### src/rtl/regfile_wr_arb.sv
// regfile_wr_arb: two-requester write-back arbiter in front of a register file.
// The execute and memory stages each feed a small FIFO; a 1-bit round-robin
// pointer picks one head per cycle and loads it into the registered write port
// (we3/wa3/wd3). Writes to register 31 (XZR) are consumed but never emitted.
// Optional feature: define REGFILE_WR_ARB_PEND_EN to add the pend[31:0] output.

module regfile_wr_arb_fifo #(
  parameter int DEPTH = 2
) (
  input  logic        clk,
  input  logic        reset,
  input  logic        push,
  input  logic [4:0]  push_addr,
  input  logic [63:0] push_data,
  input  logic        pop,
  output logic [4:0]  head_addr,
  output logic [63:0] head_data,
  output logic        empty,
  output logic        full
`ifdef REGFILE_WR_ARB_PEND_EN
  , output logic [31:0] addr_mask
`endif
);

  localparam int PW = (DEPTH > 1) ? $clog2(DEPTH) : 1;

  logic [4:0]    addr_q [DEPTH];
  logic [4:0]    addr_d [DEPTH];
  logic [63:0]   data_q [DEPTH];
  logic [63:0]   data_d [DEPTH];
  logic [PW-1:0] rd_ptr_q, rd_ptr_d;
  logic [PW-1:0] wr_ptr_q, wr_ptr_d;
  logic [PW:0]   count_q, count_d;
  logic          push_en, pop_en;

  assign empty     = (count_q == '0);
  assign full      = (count_q == (PW+1)'(DEPTH));
  assign head_addr = addr_q[rd_ptr_q];
  assign head_data = data_q[rd_ptr_q];
  assign push_en   = push && !full;
  assign pop_en    = pop && !empty;

  // Next-state for storage and pointers; pointers wrap naturally since DEPTH is a power of two
  always_comb begin
    addr_d   = addr_q;
    data_d   = data_q;
    rd_ptr_d = rd_ptr_q;
    wr_ptr_d = wr_ptr_q;
    count_d  = count_q + (PW+1)'(push_en) - (PW+1)'(pop_en);
    if (push_en) begin
      addr_d[wr_ptr_q] = push_addr;
      data_d[wr_ptr_q] = push_data;
      wr_ptr_d         = wr_ptr_q + PW'(1);
    end
    if (pop_en) begin
      rd_ptr_d = rd_ptr_q + PW'(1);
    end
  end

  // State registers; reset empties the FIFO and clears stale contents
  always_ff @(posedge clk or posedge reset) begin
    if (reset) begin
      for (int i = 0; i < DEPTH; i++) begin
        addr_q[i] <= '0;
        data_q[i] <= '0;
      end
      rd_ptr_q <= '0;
      wr_ptr_q <= '0;
      count_q  <= '0;
    end else begin
      addr_q   <= addr_d;
      data_q   <= data_d;
      rd_ptr_q <= rd_ptr_d;
      wr_ptr_q <= wr_ptr_d;
      count_q  <= count_d;
    end
  end

`ifdef REGFILE_WR_ARB_PEND_EN
  // One-hot OR of destination addresses of all occupied entries
  always_comb begin
    addr_mask = '0;
    for (int k = 0; k < DEPTH; k++) begin
      if ((PW+1)'(k) < count_q) begin
        addr_mask[addr_q[rd_ptr_q + PW'(k)]] = 1'b1;
      end
    end
  end
`endif

endmodule

module regfile_wr_arb #(
  parameter int DEPTH = 2
) (
  input  logic        clk,
  input  logic        reset,
  input  logic        ex_valid,
  output logic        ex_ready,
  input  logic [4:0]  ex_wa,
  input  logic [63:0] ex_wd,
  input  logic        mem_valid,
  output logic        mem_ready,
  input  logic [4:0]  mem_wa,
  input  logic [63:0] mem_wd,
  output logic        we3,
  output logic [4:0]  wa3,
  output logic [63:0] wd3,
  output logic        idle
`ifdef REGFILE_WR_ARB_PEND_EN
  , output logic [31:0] pend
`endif
);

  logic        ex_empty, ex_full, mem_empty, mem_full;
  logic [4:0]  ex_head_addr, mem_head_addr;
  logic [63:0] ex_head_data, mem_head_data;
  logic        ex_grant, mem_grant, any_grant;
  logic [4:0]  grant_addr;
  logic [63:0] grant_data;
  logic        rr_q, rr_d;
  logic        we3_q, we3_d;
  logic [4:0]  wa3_q, wa3_d;
  logic [63:0] wd3_q, wd3_d;

`ifdef REGFILE_WR_ARB_PEND_EN
  logic [31:0] ex_mask, mem_mask;
`endif

  // Ready is a pure function of occupancy so a full FIFO never accepts, even when popping
  assign ex_ready  = !ex_full && !reset;
  assign mem_ready = !mem_full && !reset;

  regfile_wr_arb_fifo #(.DEPTH(DEPTH)) u_ex_fifo (
    .clk       (clk),
    .reset     (reset),
    .push      (ex_valid && ex_ready),
    .push_addr (ex_wa),
    .push_data (ex_wd),
    .pop       (ex_grant),
    .head_addr (ex_head_addr),
    .head_data (ex_head_data),
    .empty     (ex_empty),
    .full      (ex_full)
`ifdef REGFILE_WR_ARB_PEND_EN
    , .addr_mask (ex_mask)
`endif
  );

  regfile_wr_arb_fifo #(.DEPTH(DEPTH)) u_mem_fifo (
    .clk       (clk),
    .reset     (reset),
    .push      (mem_valid && mem_ready),
    .push_addr (mem_wa),
    .push_data (mem_wd),
    .pop       (mem_grant),
    .head_addr (mem_head_addr),
    .head_data (mem_head_data),
    .empty     (mem_empty),
    .full      (mem_full)
`ifdef REGFILE_WR_ARB_PEND_EN
    , .addr_mask (mem_mask)
`endif
  );

  // Round-robin grant, pointer update and write-port next state (XZR writes are swallowed)
  always_comb begin
    ex_grant   = !ex_empty && (!rr_q || mem_empty);
    mem_grant  = !mem_empty && (rr_q || ex_empty);
    any_grant  = ex_grant || mem_grant;
    grant_addr = ex_grant ? ex_head_addr : mem_head_addr;
    grant_data = ex_grant ? ex_head_data : mem_head_data;
    rr_d       = rr_q;
    we3_d      = 1'b0;
    wa3_d      = wa3_q;
    wd3_d      = wd3_q;
    if (ex_grant) begin
      rr_d = 1'b1;
    end else if (mem_grant) begin
      rr_d = 1'b0;
    end
    if (any_grant && (grant_addr != 5'd31)) begin
      we3_d = 1'b1;
      wa3_d = grant_addr;
      wd3_d = grant_data;
    end
  end

  // Registered write port and arbitration pointer
  always_ff @(posedge clk or posedge reset) begin
    if (reset) begin
      rr_q  <= 1'b0;
      we3_q <= 1'b0;
      wa3_q <= '0;
      wd3_q <= '0;
    end else begin
      rr_q  <= rr_d;
      we3_q <= we3_d;
      wa3_q <= wa3_d;
      wd3_q <= wd3_d;
    end
  end

  assign we3  = we3_q;
  assign wa3  = wa3_q;
  assign wd3  = wd3_q;
  assign idle = ex_empty && mem_empty && !we3_q;

`ifdef REGFILE_WR_ARB_PEND_EN
  // Pending writes: queued entries plus the write currently on the port; r31 is never pending
  assign pend = (ex_mask | mem_mask | (we3_q ? (32'h1 << wa3_q) : 32'h0)) & 32'h7FFF_FFFF;
`endif

endmodule

### config.mk
export PLATFORM = ihp-sg13g2
export DESIGN_NAME = regfile_wr_arb
export DESIGN_NICKNAME = d
export VERILOG_FILES = /design/src/rtl/regfile_wr_arb.sv
export SDC_FILE = /design/constraint.sdc
export NUM_CORES = 1
export LEC_CHECK = 0
export ABC_AREA = 1
export BUFFER_PORTS_ARGS = -buffer_cell sg13g2_buf_2
export CAP_MARGIN = 5
export CELL_PAD_IN_SITES_DETAIL_PLACEMENT = 0
export CELL_PAD_IN_SITES_GLOBAL_PLACEMENT = 1
export CORE_ASPECT_RATIO = 0.5
export CORE_MARGIN = 20
export CORE_UTILIZATION = 46
export DETAILED_ROUTE_END_ITERATION = 10
export GPL_ROUTABILITY_DRIVEN = 0
export PLACE_DENSITY_LB_ADDON = 0.1
export SLEW_MARGIN = 20
export SYNTH_ARGS = -nofsm -noshare
export SYNTH_HDL_FRONTEND = slang
export SYNTH_HIERARCHICAL = 1
export SYNTH_SLANG_ARGS = --single-unit
### constraint.sdc
create_clock -name clk -period 9.1 [get_ports clk]
set_clock_uncertainty 0.15 [all_clocks]
set_input_delay 1.82 -clock clk [delete_from_list [all_inputs] [get_ports clk]]
set_output_delay 1.82 -clock clk [all_outputs]
set_load 0.01 [all_outputs]
==> results of run 1 <==
cell type report:
class                   instances  area, um^2
multi-input cells            1041       10800
fillers                      3579       29900
inverters                     156         862
clock buffers                  58        2630
flip-flops and latches        355       17400
repair buffers                418        3420
power groups by stage:
| stage | Sequential [W] | Clock (W) | Combinational [W] |
|---|---|---|---|
| after floorplan | 0.00335 | 0 | 0.00145 |
| after global placement | 0.00336 | 0 | 0.00179 |
| after detailed placement | 0.00338 | 0 | 0.00183 |
| after CTS | 0.00337 | 0.00141 | 0.00184 |
| after global routing | 0.00342 | 0.00147 | 0.00202 |
| final | 0.00337 | 0.00140 | 0.00181 |
sequential cells by signal, indices dropped and copies added (netlist names):
name,count
u_ex_fifo/data_q,128
u_mem_fifo/data_q,128
wd3,64
u_ex_fifo/addr_q,10
u_mem_fifo/addr_q,10
wa3,5
u_ex_fifo/count_q,2
u_mem_fifo/count_q,2
rr_q,1
u_ex_fifo/rd_ptr_q,1
u_ex_fifo/wr_ptr_q,1
u_mem_fifo/rd_ptr_q,1
u_mem_fifo/wr_ptr_q,1
we3,1
per-layer routing:
layer | up-vias | GRT usage [%] | wire, um
Metal5 | - | 0 | 0
Metal4 | 0 | 0.0287 | 730
Metal3 | 97 | 13.1 | 24800
Metal2 | 5487 | 21.1 | 33500
Metal1 | 6407 | - | -
cells by family after synthesis:
family | after synthesis | share of synthesized area [%]
multiplexers | 202 | 11.9
flip-flops | 355 | 56.4
XOR/XNOR | 4 | 0.188
AND/OR/NAND/NOR | 549 | 14.4
buffers and inverters | 267 | 8.62
AO/OA/AOI/OAI | 286 | 8.45
how the worst min path moves through the flow:
| stage | depth (start not counted) | to | slack, ns | startpoint |
|---|---|---|---|---|
| floorplan | 2 | u_ex_fifo/addr_q[5]$_DFFE_PP0P_ | 0.12 | u_ex_fifo/addr_q[5]$_DFFE_PP0P_ |
| finish | 2 | wd3[34]$_DFFE_PP0P_ | 0.13 | wd3[34]$_DFFE_PP0P_ |
| CTS | 2 | wd3[49]$_DFFE_PP0P_ | 0.14 | wd3[49]$_DFFE_PP0P_ |
| global route | 2 | u_ex_fifo/data_q[57]$_DFFE_PP0P_ | 0.15 | u_ex_fifo/data_q[57]$_DFFE_PP0P_ |
| detailed placement | 2 | wd3[49]$_DFFE_PP0P_ | 0.13 | wd3[49]$_DFFE_PP0P_ |
| global placement | 2 | u_mem_fifo/data_q[95]$_DFFE_PP0P_ | 0.13 | u_mem_fifo/data_q[95]$_DFFE_PP0P_ |
metrics by stage:
stage / utilization, % / hold slack [ns]
floorplan: - / 0.116
global placement: 49.9 / 0.127
detailed placement: 49.9 / 0.128
CTS: 54.0 / 0.136
global route: 54.0 / 0.147
finish: 54.0 / 0.133
worst max-delay path: cells and delay by family:
kind	cells	cell delay (ns)
and+or+nand+nor	1	0.09
buffers and inverters	2	0.19
placed cells by master (no fill, tap or decap), types with 3 or more instances in the layout:
cell / synthesis / routed
buf_2: 21 / 214
nand2_1: 380 / 380
buf_16: 10 / 58
o21ai_1: 281 / 281
mux2_1: 202 / 202
a21oi_1: 3 / 3
nor2b_2: 3 / 3
nand2_2: 79 / 79
dfrbpq_1: 355 / 355
buf_1: 20 / 204
inv_1: 151 / 151
nand3_1: 75 / 75
nor2_1: 6 / 6
inv_2: 4 / 4
==> PnR_summary.wiki, run 1 <==
{| class="wikitable"
! Metric !! Value
|-
| Outcome || complete, no violations
|-
| Wire per inst || 29.1 um
|-
| Dominant cells by area after synthesis || dfrbpq_1 56%, mux2_1 12%, nand2_1 8.9%
|-
| Min-Delay Path Class || reg -> reg
|-
| Most instantiated cells after synthesis || 380 x nand2_1, 355 x dfrbpq_1, 281 x o21ai_1
|-
| Pins over their fanout limit || 0
|-
| Share of Yosys cell area claimed by the top area cell type || 56.4%
|-
| Final Max Tran Viols || 0
|-
| Switching portion of total power || 24.3%
|-
| Die Footprint || 90600 um^2
|-
| I/O Pins || 215
|-
| Starting density of the core || 47.4%
|-
| Destination of the worst register-to-register timing path || wd3[28]$_DFFE_PP0P_
|-
| Dominant register cell in the synthesized netlist || dfrbpq_1
|-
| DR vias || 12000
|-
| Ant. Diodes || 0
|-
| Part of the Yosys area used for sequential elements || 56.4%
|-
| Placement Cell Area || 32400 um^2
|-
| Via-per-instance ratio || 5.91
|-
| Endpoint of the worst setup timing path || ex_ready
|-
| P_sw || 0.00160 W
|-
| Cells along the critical path || buf_2 -> nor2_1 -> buf_2
|-
| Post-detail-place hpwl || 46200 um
|-
| Relative slew slack || 82.1%
|-
| Final design instance area without fill || 35100 um^2
|-
| Die H || 223 um
|-
| Max capacitance violation total || 0
|-
| Detail Route Antenna Nets || 0
|-
| Slowest cell on the critical path || buf_2
|-
| Maximum fanout encountered on the critical timing path || 5
|-
| Clock network fraction of design power || 21.2%
|-
| Cell count after synthesis || 1663
|-
| Period utilisation layout || 44.6%
|-
| Detailed Route WL || 59000 um
|-
| Resized cells post-CTS || 0
|-
| Longest Clk Path Bufs || 3
|-
| Depth of the most critical reg-to-reg path || 15
|-
| Total nets after synthesis || 1805
|-
| CP dominant cell by count || buf_2
|-
| Tapcell count || 0
|-
| Critical register-to-register path startpoint || u_ex_fifo/rd_ptr_q$_DFFE_PP0P_
|-
| Number of hold violations in the final report || 0
|-
| Crit Path Category || in -> out
|-
| Yosys warning count || 5
|-
| Clock root buffer master || buf_16
|-
| Post-cts hold buffer count || 0
|-
| Reg2Reg Setup Slack || 6.03 ns
|-
| Placement Setup Slack || 4.94 ns
|-
| TritonCTS clock tree || done
|-
| Site row count || 47
|-
| Drt pass-1 iters || 4
|-
| Combinational group share of total power || 27.6%
|-
| Total setup violations reported at the end of the flow || 0
|-
| Final Critical Period || 4.06 ns
|-
| Core outline area || 65000 um^2
|-
| Top achievable clock speed || 0.246 GHz
|-
| Area added between synthesis and finish || 13.8%
|-
| Global-route total usage across every layer || 8.33%
|-
| Gr ovfl total || 0
|-
| Endpoint class of the critical path || output port
|-
| Clock insertion delay at the later pin of the skew report || 0.28 ns
|-
| DRC || 0
|-
| TritonCTS buffer count || 54
|-
| Number of clock sinks || 355
|-
| Unrepaired setup endpoints after global routing || no
|-
| First-pass GRT wire length || 89900 um
|-
| Crit path launch || reset
|-
| Design Power || 0.00657 W
|-
| Syn avg cell area || 18.5 um^2
|-
| Cell Pwr Density || 187 nW/um^2
|-
| Number of port buffers || 214
|-
| Cell with the most instances after synthesis || nand2_1
|-
| Final std cells w/o fill || 2028
|-
| Largest net degree at the start of global routing || 9
|-
| Arrival time at the worst endpoint || 2.09 ns
|-
| Post-Syn Area || 30800 um^2
|-
| Slew at the pin closest to its max-slew limit || 0.448 ns
|-
| Number of H-tree levels || 3
|-
| CP peak stage delay || 0.11 ns
|-
| Proportion of layout cells with a drive suffix above 1 || 17.9%
|-
| Startpoint type of the worst setup path || input pin
|-
| Distinct cell type count of the synthesized netlist || 23
|-
| Die X-Extent || 406 um
|-
| Design internal power || 0.00497 W
|-
| Sequential group share of total power || 51.2%
|-
| Peak supply drop || 0.00737 V
|-
| Number of global-route vias before repair || 13000
|-
| Final worst slack || 5.04 ns
|-
| Cell leakage power || 2090 nW
|-
| Initial antenna violation count || 0
|-
| Total Neg Setup Slack || 0 ns
|-
| Placed instance count || 1970
|-
| Total Nets Final || 2168
|-
| Post-synth top area cell || dfrbpq_1
|-
| Synthesized flop and latch total || 355
|-
| Setup bufs post-CTS || 0
|-
| Number of DRC markers after the initial detailed-route iteration || 489
|-
| Critical path required time || 7.13 ns
|-
| Clock slew seen by the registers of the worst setup and hold paths || 0.02 ns
|}
(Power assumes the default switching activity.)
==> inputs of run 2 (changes only) <==
CORE_UTILIZATION = 43   (was 46)
clock period = 3.3 ns   (was 9.1 ns; I/O delays follow)
==> PnR_summary.wiki, run 2 (synthesis results as in run 1) <==
{| class="wikitable"
! Metric !! Value
|-
| Outcome || complete, no violations
|-
| Reg2Reg Setup Slack || 0.91 ns
|-
| Arrival time at the worst endpoint || 2.39 ns
|-
| Clock root buffer master || buf_16
|-
| Clock slew seen by the registers of the worst setup and hold paths || 0.03 ns
|-
| TritonCTS clock tree || done
|-
| Capture endpoint of the worst hold path || wd3[55]$_DFFE_PP0P_
|-
| Site row count || 49
|-
| Final hold slack || 0.134 ns
|-
| Resized cells post-CTS || 0
|-
| Most used cells in the layout excluding fill and tap cells || 380 x nand2_1, 355 x dfrbpq_1, 281 x o21ai_1, 221 x buf_2, 206 x buf_1
|-
| Crit Path Category || reg -> reg
|-
| Tapcell count || 0
|-
| Critical path required time || 3.31 ns
|-
| Detailed Route WL || 60600 um
|-
| Gr ovfl total || 0
|-
| Die X-Extent || 419 um
|-
| Destination of the worst register-to-register timing path || wd3[26]$_DFFE_PP0P_
|-
| DR vias || 12000
|-
| Startpoint type of the worst setup path || register
|-
| TritonCTS buffer count || 54
|-
| Top achievable clock speed || 0.419 GHz
|-
| Largest net degree at the start of global routing || 9
|-
| Period utilisation layout || 72.3%
|-
| DRC || 0
|-
| Wire per inst || 29.7 um
|-
| Most common library cell in the layout ignoring fill and taps || nand2_1
|-
| I/O Pins || 215
|-
| Number of global-route vias before repair || 13200
|-
| Critical register-to-register path startpoint || u_mem_fifo/count_q[1]$_DFF_PP0_
|-
| HP Start || wd3[55]$_DFFE_PP0P_
|-
| Endpoint class of the critical path || register
|-
| Longest Clk Path Bufs || 3
|-
| Cell Pwr Density || 516 nW/um^2
|-
| Number of clock sinks || 355
|-
| Post-detail-place hpwl || 47800 um
|-
| Number of hold violations in the final report || 0
|-
| Post-cts hold buffer count || 0
|-
| Depth of the most critical reg-to-reg path || 12
|-
| Proportion of layout cells with a drive suffix above 1 || 18.3%
|-
| Min-Delay Path Class || reg -> reg
|-
| Placement Setup Slack || 0.912 ns
|-
| Initial antenna violation count || 0
|-
| First-pass GRT wire length || 92600 um
|-
| Number of port buffers || 214
|-
| Depth of the worst hold-timing path || 2
|-
| Final Max Tran Viols || 0
|-
| Cells along the critical path || nor2_1 -> inv_4 -> nand2_2 -> nand2_2 -> buf_1 -> buf_1 -> buf_1 -> buf_1 -> buf_1 -> mux2_1 -> nand3_1 -> nand2_1
|-
| Slowest cell on the critical path || buf_1
|-
| Total setup violations reported at the end of the flow || 0
|-
| Die H || 229 um
|-
| Detail Route Antenna Nets || 0
|-
| Ant. Diodes || 0
|-
| Total Neg Setup Slack || 0 ns
|-
| Total Nets Final || 2179
|-
| Via-per-instance ratio || 5.90
|-
| Peak supply drop || 0.00993 V
|-
| Number of DRC markers after the initial detailed-route iteration || 418
|-
| Die Footprint || 96000 um^2
|-
| Core outline area || 70100 um^2
|-
| Area added between synthesis and finish || 14.2%
|-
| CP dominant cell by count || buf_1
|-
| Clock insertion delay at the later pin of the skew report || 0.28 ns
|-
| Setup bufs post-CTS || 0
|-
| CP peak stage delay || 0.27 ns
|-
| Unrepaired setup endpoints after global routing || no
|-
| Buffers & Inverters on Critical Path || 6
|-
| Relative slew slack || 87.2%
|-
| Placed instance count || 1981
|-
| Cell leakage power || 2400 nW
|-
| Drt pass-1 iters || 4
|-
| Pins over their fanout limit || 0
|-
| Final Critical Period || 2.39 ns
|-
| Slew at the pin closest to its max-slew limit || 0.321 ns
|-
| Largest delay contributor family on the critical path || buffers and inverters
|-
| Max capacitance violation total || 0
|-
| Final worst slack || 0.914 ns
|-
| Starting density of the core || 44.0%
|-
| Global-route total usage across every layer || 8.14%
|-
| Maximum fanout encountered on the critical timing path || 8
|-
| Final std cells w/o fill || 2039
|-
| Number of H-tree levels || 3
|}
-- run 2: changes by cell type in the layout (fill, tap and decap cells not counted) --
cell   previous run  this run
buf_2           214       221
inv_2             4         6
buf_1           204       206
buf_4             0         1
inv_1           151       149
buf_8             0         1
-- run 2: per-layer routing --
layer   GRT usage, %  routed length (um)
Metal5             0                   0
Metal4             0                 562
Metal3          13.0               25800
Metal2          20.4               34300
-- run 2: worst max path at each step --
stage,from,endpoint,slack (ns),cells after the start
CTS,u_mem_fifo/count_q[1]$_DFF_PP0_,wd3[23]$_DFFE_PP0P_,0.90,12
detailed placement,u_mem_fifo/count_q[1]$_DFF_PP0_,wd3[25]$_DFFE_PP0P_,0.91,12
floorplan,reset,rr_q$_DFFE_PP0P_,1.04,1
global placement,reset,u_mem_fifo/data_q[86]$_DFFE_PP0P_,0.96,10
finish,u_mem_fifo/count_q[1]$_DFF_PP0_,wd3[26]$_DFFE_PP0P_,0.91,12
global route,u_mem_fifo/count_q[1]$_DFF_PP0_,wd3[19]$_DFFE_PP0P_,0.70,14
-- run 2: cell type report --
class	instances	area, um^2
inverters	156	865
multi-input cells	1041	10800
repair buffers	429	3540
flip-flops and latches	355	17400
fillers	4021	34900
clock buffers	58	2630
-- run 2: power breakdown --
group          switching [W]  internal, W
registers           0.000685      0.00861
logic                0.00245      0.00255
clock network        0.00130      0.00255
-- run 2: worst min-delay path: cells and delay by family (launching register included) --
family           cells  cell delay, ns
flip-flops           1            0.18
AND/OR/NAND/NOR      2            0.07
-- run 2: through the flow --
stage	cell area [um^2]	total power [W]	utilization, %
2_1_floorplan	30800	0.0132	-
3_3_place_gp	32600	0.0143	46.5
3_5_place_dp	32600	0.0144	46.5
4_1_cts	35200	0.0183	50.2
5_1_grt	35200	0.0191	50.2
6_report	35200	0.0182	50.2
